File: src/rtl/spi_pkg.sv
// spi_pkg: shared types and constants for the spi_mstr16 SPI master.
//   spi_state_t      : controller state encoding
//   SCLK_IDLE_PRESET : divider value held while idle (SCLK=1, 8 clk front porch)
//   SMPL_PT          : divider value at which MISO is captured (SCLK about to rise)
//   SHFT_PT          : divider value at which the shift register advances (SCLK about to fall)
//   NBITS_DEF        : default transaction length
package spi_pkg;

   typedef enum logic {
      IDLE   = 1'b0,
      ACTIVE = 1'b1
   } spi_state_t;

   localparam logic [4:0] SCLK_IDLE_PRESET = 5'b10111;
   localparam logic [4:0] SMPL_PT          = 5'b01111;
   localparam logic [4:0] SHFT_PT          = 5'b11111;
   localparam int         NBITS_DEF        = 16;

endpackage

File: src/rtl/spi_mstr16.sv
// spi_mstr16: SPI mode-3 master, one full-duplex NBITS-bit transaction per wrt.
// Ports:
//   clk     in   system clock
//   rst     in   synchronous reset, active-high
//   wrt     in   single-cycle start request, accepted only while idle
//   cmd     in   word to send, MSB first, captured on the accepting edge
//   done    out  set when a transaction completes, cleared by the next accepted wrt
//   rd_data out  received word, MSB first, valid while done=1
//   SS_n    out  slave select, active-low
//   SCLK    out  serial clock, idles high
//   MOSI    out  serial data out, changes on SCLK fall
//   MISO    in   serial data in, sampled on SCLK rise (must already be synchronous)
//
// state  | meaning
// IDLE   | SS_n high, divider parked at preset, waiting for wrt
// ACTIVE | SS_n low, divider running, shifting NBITS bits
module spi_mstr16
   import spi_pkg::*;
#(
   parameter int DIV_W = 5,
   parameter int NBITS = NBITS_DEF
) (
   input  logic             clk,
   input  logic             rst,
   input  logic             wrt,
   input  logic [NBITS-1:0] cmd,
   output logic             done,
   output logic [NBITS-1:0] rd_data,
   output logic             SS_n,
   output logic             SCLK,
   output logic             MOSI,
   input  logic             MISO
);

   localparam int CNT_W = $clog2(NBITS + 1);

   // Divider landmarks for any DIV_W; at DIV_W=5 these equal the package
   // constants 10111 / 01111 / 11111.
   localparam logic [DIV_W-1:0] DIV_ONES = {DIV_W{1'b1}};
   localparam logic [DIV_W-1:0] DIV_PRESET = DIV_ONES ^ (DIV_W'(1) << (DIV_W - 2));
   localparam logic [DIV_W-1:0] DIV_SMPL = DIV_ONES >> 1;
   localparam logic [DIV_W-1:0] DIV_SHFT = DIV_ONES;

   spi_state_t       state_q, state_d;
   logic [DIV_W-1:0] div_q, div_d;
   logic [NBITS-1:0] shft_q, shft_d;
   logic [CNT_W-1:0] bit_cnt_q, bit_cnt_d;
   logic             smp_seen_q, smp_seen_d;
   logic             miso_smp_q, miso_smp_d;
   logic             ss_n_q, ss_n_d;
   logic             done_q, done_d;

   always_comb begin
      state_d    = state_q;
      div_d      = div_q;
      shft_d     = shft_q;
      bit_cnt_d  = bit_cnt_q;
      smp_seen_d = smp_seen_q;
      miso_smp_d = miso_smp_q;
      ss_n_d     = ss_n_q;
      done_d     = done_q;
      case (state_q)
         IDLE: begin
            div_d = DIV_PRESET;
            if (wrt) begin
               shft_d     = cmd;
               ss_n_d     = 1'b0;
               done_d     = 1'b0;
               bit_cnt_d  = '0;
               smp_seen_d = 1'b0;
               state_d    = ACTIVE;
            end
         end
         ACTIVE: begin
            div_d = div_q + 1'b1;
            if (div_q == DIV_SMPL) begin
               miso_smp_d = MISO;
               smp_seen_d = 1'b1;
            end
            // The first SCLK fall precedes any sample (front porch) and must not shift.
            if (div_q == DIV_SHFT && smp_seen_q) begin
               shft_d    = {shft_q[NBITS-2:0], miso_smp_q};
               bit_cnt_d = bit_cnt_q + 1'b1;
               if (bit_cnt_q == CNT_W'(NBITS - 1)) begin
                  // Re-parking the divider suppresses the SCLK fall that would follow.
                  state_d = IDLE;
                  ss_n_d  = 1'b1;
                  done_d  = 1'b1;
                  div_d   = DIV_PRESET;
               end
            end
         end
         default: state_d = IDLE;
      endcase
   end

   always_ff @(posedge clk) begin
      if (rst) begin
         state_q    <= IDLE;
         div_q      <= DIV_PRESET;
         shft_q     <= '0;
         bit_cnt_q  <= '0;
         smp_seen_q <= 1'b0;
         miso_smp_q <= 1'b0;
         ss_n_q     <= 1'b1;
         done_q     <= 1'b0;
      end else begin
         state_q    <= state_d;
         div_q      <= div_d;
         shft_q     <= shft_d;
         bit_cnt_q  <= bit_cnt_d;
         smp_seen_q <= smp_seen_d;
         miso_smp_q <= miso_smp_d;
         ss_n_q     <= ss_n_d;
         done_q     <= done_d;
      end
   end

   assign SCLK    = div_q[DIV_W-1];
   assign MOSI    = shft_q[NBITS-1];
   assign rd_data = shft_q;
   assign SS_n    = ss_n_q;
   assign done    = done_q;

endmodule

File: config.mk
export PLATFORM = ihp-sg13g2
export DESIGN_NAME = spi_mstr16
export DESIGN_NICKNAME = d
export VERILOG_FILES = /design/src/rtl/spi_pkg.sv /design/src/rtl/spi_mstr16.sv
export SDC_FILE = /design/constraint.sdc
export NUM_CORES = 1
export LEC_CHECK = 0
export ABC_CLOCK_PERIOD_IN_PS = 1600
export BUFFER_PORTS_ARGS = -buffer_cell sg13g2_buf_4
export CAP_MARGIN = 20
export CORE_MARGIN = 30
export CORE_UTILIZATION = 54
export CTS_CLUSTER_SIZE = 7
export DETAILED_ROUTE_END_ITERATION = 10
export GPL_TIMING_DRIVEN = 0
export PLACE_DENSITY = 0.91
export SLEW_MARGIN = 15
export SYNTH_ARGS = -nofsm -noshare
export SYNTH_HDL_FRONTEND = slang
export SYNTH_SLANG_ARGS = --single-unit
File: constraint.sdc
create_clock -name clk -period 1.6 [get_ports clk]
set_input_delay 0.32 -clock clk [delete_from_list [all_inputs] [get_ports clk]]
set_output_delay 0.32 -clock clk [all_outputs]
set_load 0.02 [all_outputs]
After elaboration in Yosys (flattened, before gate mapping) --
Index checks and enable logic that the tools add are counted.
Storage, ports and cells: bits in registers 31, input port bits 20, output and inout bits 20
Operators by class: muxes and demuxes 19, equal/unequal tests 7, bitwise logic cells 1, reductions and logical operators 5, $add $sub $neg 2
Operators by type and width (count):
- 16-bit two-way mux | 2
- 16-bit case mux with 2 select lines | 1
- 5-bit two-way mux | 4
- 5-bit case mux with 2 select lines | 2
- 5-bit by 1-bit adder with 5-bit output (second input constant) | 2
- 5-bit by 4-bit == test with 1-bit output (second input constant) | 2
- 1-bit two-way mux | 7
- 2-bit by 1-bit != test with 1-bit output (second input constant) | 3
- 1-bit case mux with 2 select lines | 3
- 2-bit AND reduction | 3
- 5-bit == test (second input constant) | 1
- 3-bit AND reduction | 1
- 2-bit != test (second input constant) | 1
- 1-bit logical AND | 1
- 1-bit inverter | 1

Depth between registers and ports, before layout --
Gate-level depths: netlist (run 1).
depth in word-level cells 4, mapped depth 7, gate-level depth less buffers 4

Worst setup path after synthesis (run 1) --
OpenSTA, ideal clock, no wires.
kind register to register, start point register div_q[4], end point register shft_q[3], in the netlist rd_data[3], required time 1.473 ns, path slack 0.423 ns, stages on the path, launching flop included 7, period minus slack after synthesis 1.177 ns, data arrival time 1.050 ns, setup time 0.127 ns, cells stage by stage dfrbpq_1 nand4_1 o21ai_1 buf_4 buf_16 nor2_2 nor3_2
On the way: longest elaborated chain between the ends 4
RTL lines:
- from (decl) | RTL line spi_mstr16.sv:45 | logic [DIV_W-1:0] div_q, div_d;
- from (signal assigned) | RTL line spi_mstr16.sv:109 | div_q <= div_d;
- 5-bit == test | RTL line spi_mstr16.sv:81 | if (div_q == DIV_SHFT && smp_seen_q) begin
- 1-bit logical AND | RTL line spi_mstr16.sv:81
- 2-bit by 1-bit != test with 1-bit output (no source line)
- 2-bit AND reduction (no source line)
- to (signal assigned) | RTL line spi_mstr16.sv:110 | shft_q <= shft_d;
- to (decl) | RTL line spi_mstr16.sv:46 | logic [NBITS-1:0] shft_q, shft_d;
No other way between the ends. A chain may end at the register's enable or synchronous reset.

Worst setup path after layout (run 1) --
start point register state_q, end point register shft_q[12], in the netlist rd_data[12]
On the way: longest elaborated chain between the ends 3
RTL lines:
- from (decl) | RTL line spi_mstr16.sv:44 | spi_state_t state_q, state_d;
- from (signal assigned) | RTL line spi_mstr16.sv:108 | state_q <= state_d;
- 1-bit inverter
- 2-bit != test (no source line)
- 2-bit AND reduction (no source line)
Several ways; a longest one is shown, not always the timed one.

==> out/qor.yml, run 1 <==
clock_tree:
  cts-root-buf: "buf_4"
  path_clk_slew_ps: 40
  clock_latency_ps: 220
  ctsResizeCount: 0
  cts_tree: "done"
  cts_buffers: 9
  htreeDepth: 3
  cts.path.max_buffers: 2
  cts_sinks: 31
timing:
  tightest_slew_ps: 346.2
  maxSlewViolCount: 0
  tns_ps: 0
  max-slew-margin-rel_pct: 86.19
  fmax_mhz: 683.6
  finalCritPeriodShare_pct: 91.43
  hold_viol: 0
  drv_fanout: 0
  rsz0062_at_grt: "false"
  min_period_ps: 1463
  setup_viol: 0
  clock_skew_ps: 5.015
die:
  initial_utilization_pct: 54.97
  ioPinCount: 40
  dieArea_mm2: 0.01860
  taps: 0
  rows: 20
  fp.dieH_um: 136.4
  die_w_um: 136.4
  core-area_mm2: 0.005734
synthesis:
  synthDistinctLibCells: 30
  synth.avg_cell_area_um2: 17.41
  syn_area_mm2: 0.003152
  syn_inst: 181
  yosysSeqAreaShare_pct: 48.19
  yosys_warnings: 1
  synth.ff_latch_count: 31
global_routing:
  grt_pass1_wl_um: 9813
  antenna_found_initial: 0
  overflow: 0
  grt_pass1_vias: 1465
  grt_max_degree: 9
  grt_usage_pct: 4.994
pwr:
  peakVddDrop_v: 0.005020
  leakagePower_nw: 127.1
  power.density_mw_per_mm2: 426.9
  total_power_mw: 1.767
cells_and_area:
  area_delta_synth_final_pct: 31.32
  drive_above_1_share_pct: 27.41
  diodes: 0
  nets: 291
  fin_area_mm2: 0.004139
  finalNonFillerCells: 270
  mostFrequentLayoutCell: "buf_4"
  most-common-layout-cells: "buf_4 (48), dfrbpq_1 (31), tiehi (31), nor2_1 (29), mux2_1 (19)"
setup_path:
  slowest_delay_ps: 220
  worst_ep_arrival_time_ps: 1550
  cp_cell_sequence: "buf_2 -> buf_1 -> nand3_1 -> o21ai_1 -> buf_4 -> buf_16 -> buf_1 -> nor2_2 -> nor3_2"
  startpoint_type: "flip-flop"
  path_class: "reg2reg"
  ff2ff_setup_slack_ps: 140
  worst-endpoint-required_ps: 1690
  cp-end-kind: "flip-flop"
  path_delay_family: "buffers and inverters"
  cp.buffers_inverters: 5
  crit_path_top_delay_cell: "buf_1"
  crit_top_cell: "buf_1"
  path_max_fanout: 8
drt:
  postRouteAntennaNets: 0
  wire_per_inst_um: 23.77
  dr.pass1.iters: 4
  drcViolationCount: 0
  route.metal3.wl_um: 2536
  first_iter_violations: 83
  drt-total-wl_um: 6419
  dr_wl_metal4_um: 163
  wl_metal2_um: 3719
  dr_total_vias: 1424
  via_per_inst: 5.274
run_status:
  status: "complete, no violations"
flow_run:
  maxCapViolCount: 0
place:
  gp_congestion: 0.5291
  hpwl_um: 5203
  io_buffer_count: 38
  dpl-instance-area_mm2: 0.003979
  dp_cells: 257
min_path:
  hold_class: "in2reg"
==> final cells by class <==
class                      instances  area, µm²
multi-input combinational        134       1479
clock buffer                       9      130.6
clock inverter                     1      5.443
tie                               31      225.0
fill                             266       1595
buffer                            10      119.8
inverter                           5      27.22
sequential                        31       1519
timing repair buffer              49      633.2
==> kinds of logic after synthesis <==
kind of cell              after synthesis  share of synthesized area (%)
and+or+nand+nor                        96                          29.76
AOI/OAI and AO/OA                      16                          4.836
other                                   1                         0.2303
xor gates and xnor gates                3                          1.382
buffers and inverters                  15                          4.663
muxes                                  19                          10.94
DFF                                    31                          48.19
==> layer usage <==
metal | part of all wire [%] | global-route usage, %
Metal4 | 2.5 | 0
Metal5 | 0 | 0
Metal2 | 58 | 14.27
Metal3 | 40 | 6.638
==> synth_stat cells <==
cell type,n,area share [%]
nor4_2,1,0.69
and3_1,1,0.40
dfrbpq_1,31,48
nand4_1,1,0.35
and2_1,1,0.29
buf_2,1,0.29
or3_1,2,0.81
buf_4,1,0.46
a21o_1,2,0.81
nor3_2,11,5.7
tiehi,1,0.23
nand3_1,9,2.6
or3_2,1,0.46
nor2_1,29,6.7
nand2b_1,4,1.2
nand3b_1,1,0.40
xnor2_1,2,0.92
mux2_1,19,11
or2_1,1,0.29
o21ai_1,7,2.0
nor2b_1,2,0.58
a21oi_1,7,2.0
inv_1,5,0.86
nor2_2,10,3.5
buf_16,1,1.4
buf_1,7,1.6
nand2_1,10,2.3
nor3_1,11,3.2
xor2_1,1,0.46
and4_1,1,0.46
==> state kept, by name, indices dropped and copies added, names as in the netlist <==
name / count
SS_n: 1
bit_cnt_q: 5
div_q: 5
done: 1
miso_smp_q: 1
rd_data: 16
smp_seen_q: 1
state_q: 1
==> through the flow <==
| stage | worst slack [ps] | util [%] | hold WS, ps |
|---|---|---|---|
| 6_report | 137.1 | 72.18 | 271.8 |
| 5_1_grt | 31.93 | 72.18 | 261.8 |
| 4_1_cts | 13.25 | 71.77 | 268.7 |
| 3_5_place_dp | 7.830 | 69.40 | 301.8 |
| 3_3_place_gp | 298.1 | 68.39 | 294.7 |
| 2_1_floorplan | 422.8 | - | 274.1 |
==> power breakdown <==
| part | internal, mW | switching [mW] | total, mW |
|---|---|---|---|
| sequential | 1.09 | 0.0250 | 1.11 |
| combinational | 0.135 | 0.130 | 0.265 |
| clock | 0.207 | 0.183 | 0.390 |
==> worst paths after layout <==
path	depth (start not counted)	from	endpoint
setup / recovery	9	state_q$_SDFF_PP0_	rd_data[12]$_SDFFE_PP0P_
hold / removal	2	rst	rd_data[15]$_SDFFE_PP0P_
setup reg to reg	9	state_q$_SDFF_PP0_	rd_data[12]$_SDFFE_PP0P_
hold reg to reg	2	bit_cnt_q[4]$_SDFFE_PP0P_	bit_cnt_q[4]$_SDFFE_PP0P_
==> worst reg2reg max path, stage by stage, from the launching register on <==
cell and delay, ps:
dfrbpq_1 170, buf_2 90, buf_1 160, nand3_1 130, o21ai_1 150, buf_4 160
buf_16 80, buf_1 220, nor2_2 80, nor3_2 90
==> repair_timing <==
item / 4_1_cts / 5_1_grt
hold endpoints to repair: 0 / 0
setup buffers: 0 / 3
pin swaps: 1 / 1
gates cloned: 0 / 0
hold buffers: 0 / 0
endpoints found under the setup margin: 1 / 8
(Power assumes the default switching activity.)
==> inputs of run 2 (changes only) <==
Settings changed: CORE_ASPECT_RATIO from default to 0.6, CORE_UTILIZATION 54 to 25, PLACE_DENSITY 0.91 to 0.53, SKIP_LAST_GASP from default to 1.
==> run 2 against run 1 <==
Critical path depth stayed put. Register-to-register slack is essentially flat. Utilization fell by 37 points. Worst hold slack gained 38 ps. Worst setup slack barely moved. Die area rose by 62%. Cell count fell by 0.37%. Sequential cell count did not move. Clock skew shrank 3.5 ps. Fmax barely moved. Clock power grew 64%. Non-clock buffer count shrank 1.
==> out/qor.yml, run 2 (synthesized netlist as in run 1, its figures left out) <==
run_status:
  status: "complete, no violations"
drt:
  via_per_inst: 5.204  # -1.3%
  drcViolationCount: 0  # unchanged
  drt-total-wl_um: 6727  # +4.8%
  dr_total_vias: 1400  # -1.7%
  wire_per_inst_um: 25.01  # +5.2%
  postRouteAntennaNets: 0  # unchanged
  first_iter_violations: 16  # -81%
  dr.pass1.iters: 4  # unchanged
global_routing:
  grt_usage_pct: 3.153  # -1.8 points
  grt_use_metal2_pct: 6.286  # -8.0 points
  grt_pass1_wl_um: 10400  # +6.0%
  grt_busiest_layer: "Metal3"
  grt_pass1_vias: 1595  # +8.9%
  overflow: 0  # unchanged
  use_metal3_pct: 6.287  # -0.35 points
  grtUsagemetal4_pct: 0  # unchanged
  antenna_found_initial: 0  # unchanged
  grt_max_degree: 9  # unchanged
setup_path:
  worst-endpoint-required_ps: 1630  # -60 ps
  cp.buffers_inverters: 5  # unchanged
  slowest_delay_ps: 230  # about the same
  cp-end-kind: "flip-flop"
  cp_cell_sequence: "buf_2 -> buf_1 -> nand3_1 -> o21ai_1 -> buf_4 -> buf_16 -> buf_1 -> nor2_2 -> nor3_2"
  startpoint_type: "flip-flop"
  path_class: "reg2reg"
  worst_ep_arrival_time_ps: 1500  # -50 ps
  path_delay_family: "buffers and inverters"
  crit_top_cell: "buf_1"
  crit_path_top_delay_cell: "buf_1"
  path_max_fanout: 8  # unchanged
timing:
  fmax_mhz: 683.7  # about the same
  maxSlewViolCount: 0  # unchanged
  tightest_slew_ps: 280.0  # -66.29 ps
  setup_viol: 0  # unchanged
  drv_fanout: 0  # unchanged
  max-slew-margin-rel_pct: 88.83  # +2.6 points
  hold_viol: 0  # unchanged
  finalCritPeriodShare_pct: 91.41  # about the same
  tns_ps: 0  # unchanged
  rsz0062_at_grt: "false"
  clock_skew_ps: 1.516  # -3.499 ps
  min_period_ps: 1463  # -0.2440 ps
die:
  taps: 0  # unchanged
  rows: 22  # +10%
  die_w_um: 205.0  # +50%
  initial_utilization_pct: 26.23  # -29 points
  ioPinCount: 40  # unchanged
  dieArea_mm2: 0.03012  # +62%
  fp.dieH_um: 147.0  # +7.8%
  core-area_mm2: 0.01202  # +110%
cells_and_area:
  nets: 290  # -0.34%
  largest_register_ffs: 16  # unchanged
  drive_above_1_share_pct: 27.51  # +0.10 points
  mostFrequentLayoutCell: "buf_4"
  most-common-layout-cells: "buf_4 (39), dfrbpq_1 (31), tiehi (31), nor2_1 (29), mux2_1 (19)"
  diodes: 0  # unchanged
  area_delta_synth_final_pct: 33.79
  finalNonFillerCells: 269  # -0.37%
pwr:
  leakagePower_nw: 511.2  # +300%
  power.density_mw_per_mm2: 478.1  # +12%
  peakVddDrop_v: 0.002904  # -42%
place:
  gp_congestion: 0.5119  # -3.3%
  io_buffer_count: 38  # unchanged
  hpwl_um: 5553  # +6.7%
  dp_cells: 257  # unchanged
min_path:
  hold_class: "reg2reg"
clock_tree:
  cts-root-buf: "buf_8"
  cts.path.max_buffers: 2  # unchanged
  htreeDepth: 3  # unchanged
  cts_hold_buffers: 0  # unchanged
  clock_latency_ps: 170  # -50 ps
  cts_tree: "done"
  path_clk_slew_ps: 30  # about the same
  cts_buffers: 9  # unchanged
  cts_sinks: 31  # unchanged
flow_run:
  maxCapViolCount: 0  # unchanged
-- run 2: metal layers --
metal,routed length [µm],vias up,share of wire [%]
Metal1,-,783,-
Metal2,3166,611,47
Metal3,3550,6,53
Metal4,10,0,0.15
Metal5,0,-,0
-- run 2: cell type report --
cell class | instances | area (µm²)
repair buffers | 48 | 624.2
multi-input cells | 134 | 1484
clock inverters | 1 | 5.443
clock buffers | 9 | 212.3
inverters | 5 | 27.22
plain buffers | 10 | 119.8
tie cells | 31 | 225.0
flip-flops and latches | 31 | 1519
fillers | 783 | 7798
-- run 2: what timing repair did --
action,CTS,global route
setup buffers,0,2
pin swaps,1,1
gates resized for setup,0,1
setup endpoints to repair,4,8
endpoints found under the hold margin,0,0
-- run 2: worst paths after layout --
kind                        startpoint                        end  slack (ps)  cells past startpoint
max                 state_q$_SDFF_PP0_    rd_data[6]$_SDFFE_PP0P_         140                      9
max reg2reg         state_q$_SDFF_PP0_    rd_data[6]$_SDFFE_PP0P_         140                      9
min          bit_cnt_q[4]$_SDFFE_PP0P_  bit_cnt_q[4]$_SDFFE_PP0P_         310                      2
min reg2reg  bit_cnt_q[4]$_SDFFE_PP0P_  bit_cnt_q[4]$_SDFFE_PP0P_         310                      2
-- run 2: per-stage QoR --
step | power [mW] | hold slack [ps] | util, % | setup WS [ps] | area, µm²
6_report | 2.016 | 309.6 | 35.10 | 137.4 | 4217
4_1_cts | 2.041 | 305.0 | 34.93 | 4.273 | 4197
3_3_place_gp | 1.383 | 294.9 | 32.63 | 230.9 | 3921
3_5_place_dp | 1.390 | 299.7 | 33.12 | -3.418 | 3979
2_1_floorplan | 1.277 | 274.1 | - | 422.8 | 3369
5_1_grt | 2.095 | 306.8 | 35.10 | 40.05 | 4217
-- run 2: report_power, final --
part	switching, mW	internal (mW)	total, mW
logic	0.127	0.135	0.262
clock network	0.224	0.413	0.638
registers	0.0257	1.09	1.12
total	0.377	1.64	2.02
-- run 2: worst reg2reg max path: stages, from the launching register on --
cell,delay (ps)
dfrbpq_1,170
buf_2,80
buf_1,170
nand3_1,140
o21ai_1,130
buf_4,160
buf_16,80
buf_1,230
nor2_2,80
nor3_2,100
==> inputs of run 3 (changes only) <==
Settings changed: PLACE_DENSITY 0.53 to default.
==> run 3 against run 2 <==
Utilization decreased by 0.091 points. Via count decreased by 0.21%. Die area unchanged. Clock power fell by 0.9%. Combinational power about the same. Sequential cell count did not move. Critical endpoint unchanged. Largest power group unchanged. Worst hold slack gained 1.6 ps. Critical path depth decreased by 1. Design area fell by 0.26%. Clock-buffer cell count stayed put. Fmax is 3.0% higher. Total power decreased by 0.37%.
==> out/qor.yml, run 3 (synthesized netlist as in run 1, its figures left out) <==
run_status:
  status: "complete, no violations"
timing:
  setup_viol: 0  # unchanged
  rsz0062_at_grt: "false"
  clock_skew_ps: 2.583  # +1.067 ps
  hold_viol: 0  # unchanged
  drv_fanout: 0  # unchanged
  min_period_ps: 1420  # -42.33 ps
  tns_ps: 0  # unchanged
  fmax_mhz: 704.1  # +3.0%
  tightest_slew_ps: 305.8  # +25.87 ps
  max-slew-margin-rel_pct: 87.80  # -1.0 points
  maxSlewViolCount: 0  # unchanged
  finalCritPeriodShare_pct: 88.77  # -2.6 points
cells_and_area:
  multi_input_area_mm2: 0.001479  # -0.37%
  drive_above_1_share_pct: 27.61  # +0.10 points
  nets: 289  # -0.34%
  fillerInstances: 785  # +0.26%
  most-common-layout-cells: "buf_4 (39), dfrbpq_1 (31), tiehi (31), nor2_1 (29), mux2_1 (19)"
  largest_register_ffs: 16  # unchanged
  fin_area_mm2: 0.004206  # -0.26%
  regArea_mm2: 0.001519  # unchanged
  mostFrequentLayoutCell: "buf_4"
  diodes: 0  # unchanged
  area_delta_synth_final_pct: 33.45
global_routing:
  antenna_found_initial: 0  # unchanged
  grt_pass1_vias: 1585  # -0.63%
  grt_max_degree: 9  # unchanged
  grt_usage_pct: 3.111  # -0.042 points
  grt_pass1_wl_um: 10360  # -0.42%
  overflow: 0  # unchanged
die:
  die_w_um: 205.0  # unchanged
  ioPinCount: 40  # unchanged
  fp.dieH_um: 147.0  # unchanged
  initial_utilization_pct: 26.23  # unchanged
  core-area_mm2: 0.01202  # unchanged
  dieArea_mm2: 0.03012  # unchanged
  taps: 0  # unchanged
  rows: 22  # unchanged
drt:
  wire_per_inst_um: 24.78  # -0.92%
  dr.pass1.iters: 4  # unchanged
  drcViolationCount: 0  # unchanged
  drt-total-wl_um: 6640  # -1.3%
  postRouteAntennaNets: 0  # unchanged
  dr_wl_metal4_um: 40  # +300%
  wl_metal2_um: 3164  # about the same
  via_per_inst: 5.213  # +0.16%
  first_iter_violations: 42  # +26
  dr_total_vias: 1397  # -0.21%
  route.metal3.wl_um: 3428  # -3.4%
clock_tree:
  cts_buffers: 9  # unchanged
  path_clk_slew_ps: 20  # about the same
  cts_hold_buffers: 0  # unchanged
  cts_tree: "done"
  clock_latency_ps: 170  # about the same
  cts.path.max_buffers: 2  # unchanged
  cts_sinks: 31  # unchanged
  htreeDepth: 3  # unchanged
  cts-root-buf: "buf_8"
flow_run:
  maxCapViolCount: 0  # unchanged
place:
  gp_congestion: 0.5185  # +1.3%
  hpwl_um: 5482  # -1.3%
  dpl-instance-area_mm2: 0.003979  # unchanged
  io_buffer_count: 38  # unchanged
pwr:
  peakVddDrop_v: 0.007563  # +160%
  power.density_mw_per_mm2: 477.6  # -0.11%
  leakagePower_nw: 511.4  # about the same
setup_path:
  path_class: "reg2reg"
  cp-end-kind: "flip-flop"
  startpoint_type: "flip-flop"
  worst_ep_arrival_time_ps: 1450  # -50 ps
  path_max_fanout: 8  # unchanged
  worst-endpoint-required_ps: 1630  # about the same
min_path:
  hold_class: "in2reg"
==> run 3: routing by layer <==
layer / track usage, % / share of wire [%] / vias to the layer above
Metal1: - / - / 782
Metal5: 0 / 0.11 / -
Metal4: 0 / 0.60 / 2
Metal3: 6.025 / 52 / 13
Metal2: 6.432 / 48 / 600
==> run 3: critical path, stage by stage (launching register included) <==
cell and delay [ps]:
dfrbpq_1 170, buf_2 80, buf_1 170, nor2b_1 90
a21oi_1 260, buf_1 170, buf_1 180, nor2_1 80
nor3_2 80
==> run 3: timing repair <==
item / 4_1_cts / 5_1_grt
pin swaps: 1 / 1
gates cloned: 0 / 0
setup endpoints to repair: 1 / 8
resized for setup: 0 / 1
endpoints found under the hold margin: 0 / 0
setup buffers: 0 / 1
==> run 3: worst paths after layout <==
check                            start                         to  slack [ps]  cells after the start
max                 state_q$_SDFF_PP0_    rd_data[6]$_SDFFE_PP0P_         180                      8
min                                rst   rd_data[15]$_SDFFE_PP0P_         310                      2
max reg2reg         state_q$_SDFF_PP0_    rd_data[6]$_SDFFE_PP0P_         180                      8
min reg2reg  bit_cnt_q[4]$_SDFFE_PP0P_  bit_cnt_q[4]$_SDFFE_PP0P_         310                      2
==> run 3: power by group <==
group / internal (mW) / switching [mW] / total [mW]
logic: 0.135 / 0.126 / 0.261
registers: 1.09 / 0.0251 / 1.12
clock network: 0.413 / 0.218 / 0.632
==> run 3: cell type report <==
class,instances,share of cell area (%)
buffer,10,2.847
clock buffer,9,5.047
clock inverter,1,0.1294
inverter,5,0.6471
multi-input combinational,134,35.16
sequential,31,36.11
tie,31,5.349
timing repair buffer,47,14.71
==> run 3: stage by stage <==
step / hold slack, ps / cells / util, % / worst slack (ps) / power (mW)
after detailed placement: 307.2 / 257 / 33.12 / 11.19 / 1.389
after global placement: 296.4 / 249 / 32.63 / 252.1 / 1.381
after floorplan: 274.1 / 211 / - / 422.8 / 1.277
final: 311.2 / 268 / 35.00 / 179.7 / 2.009
after CTS: 310.6 / 267 / 34.93 / 13.50 / 2.034
after global routing: 314.8 / 268 / 35.00 / 13.47 / 2.084
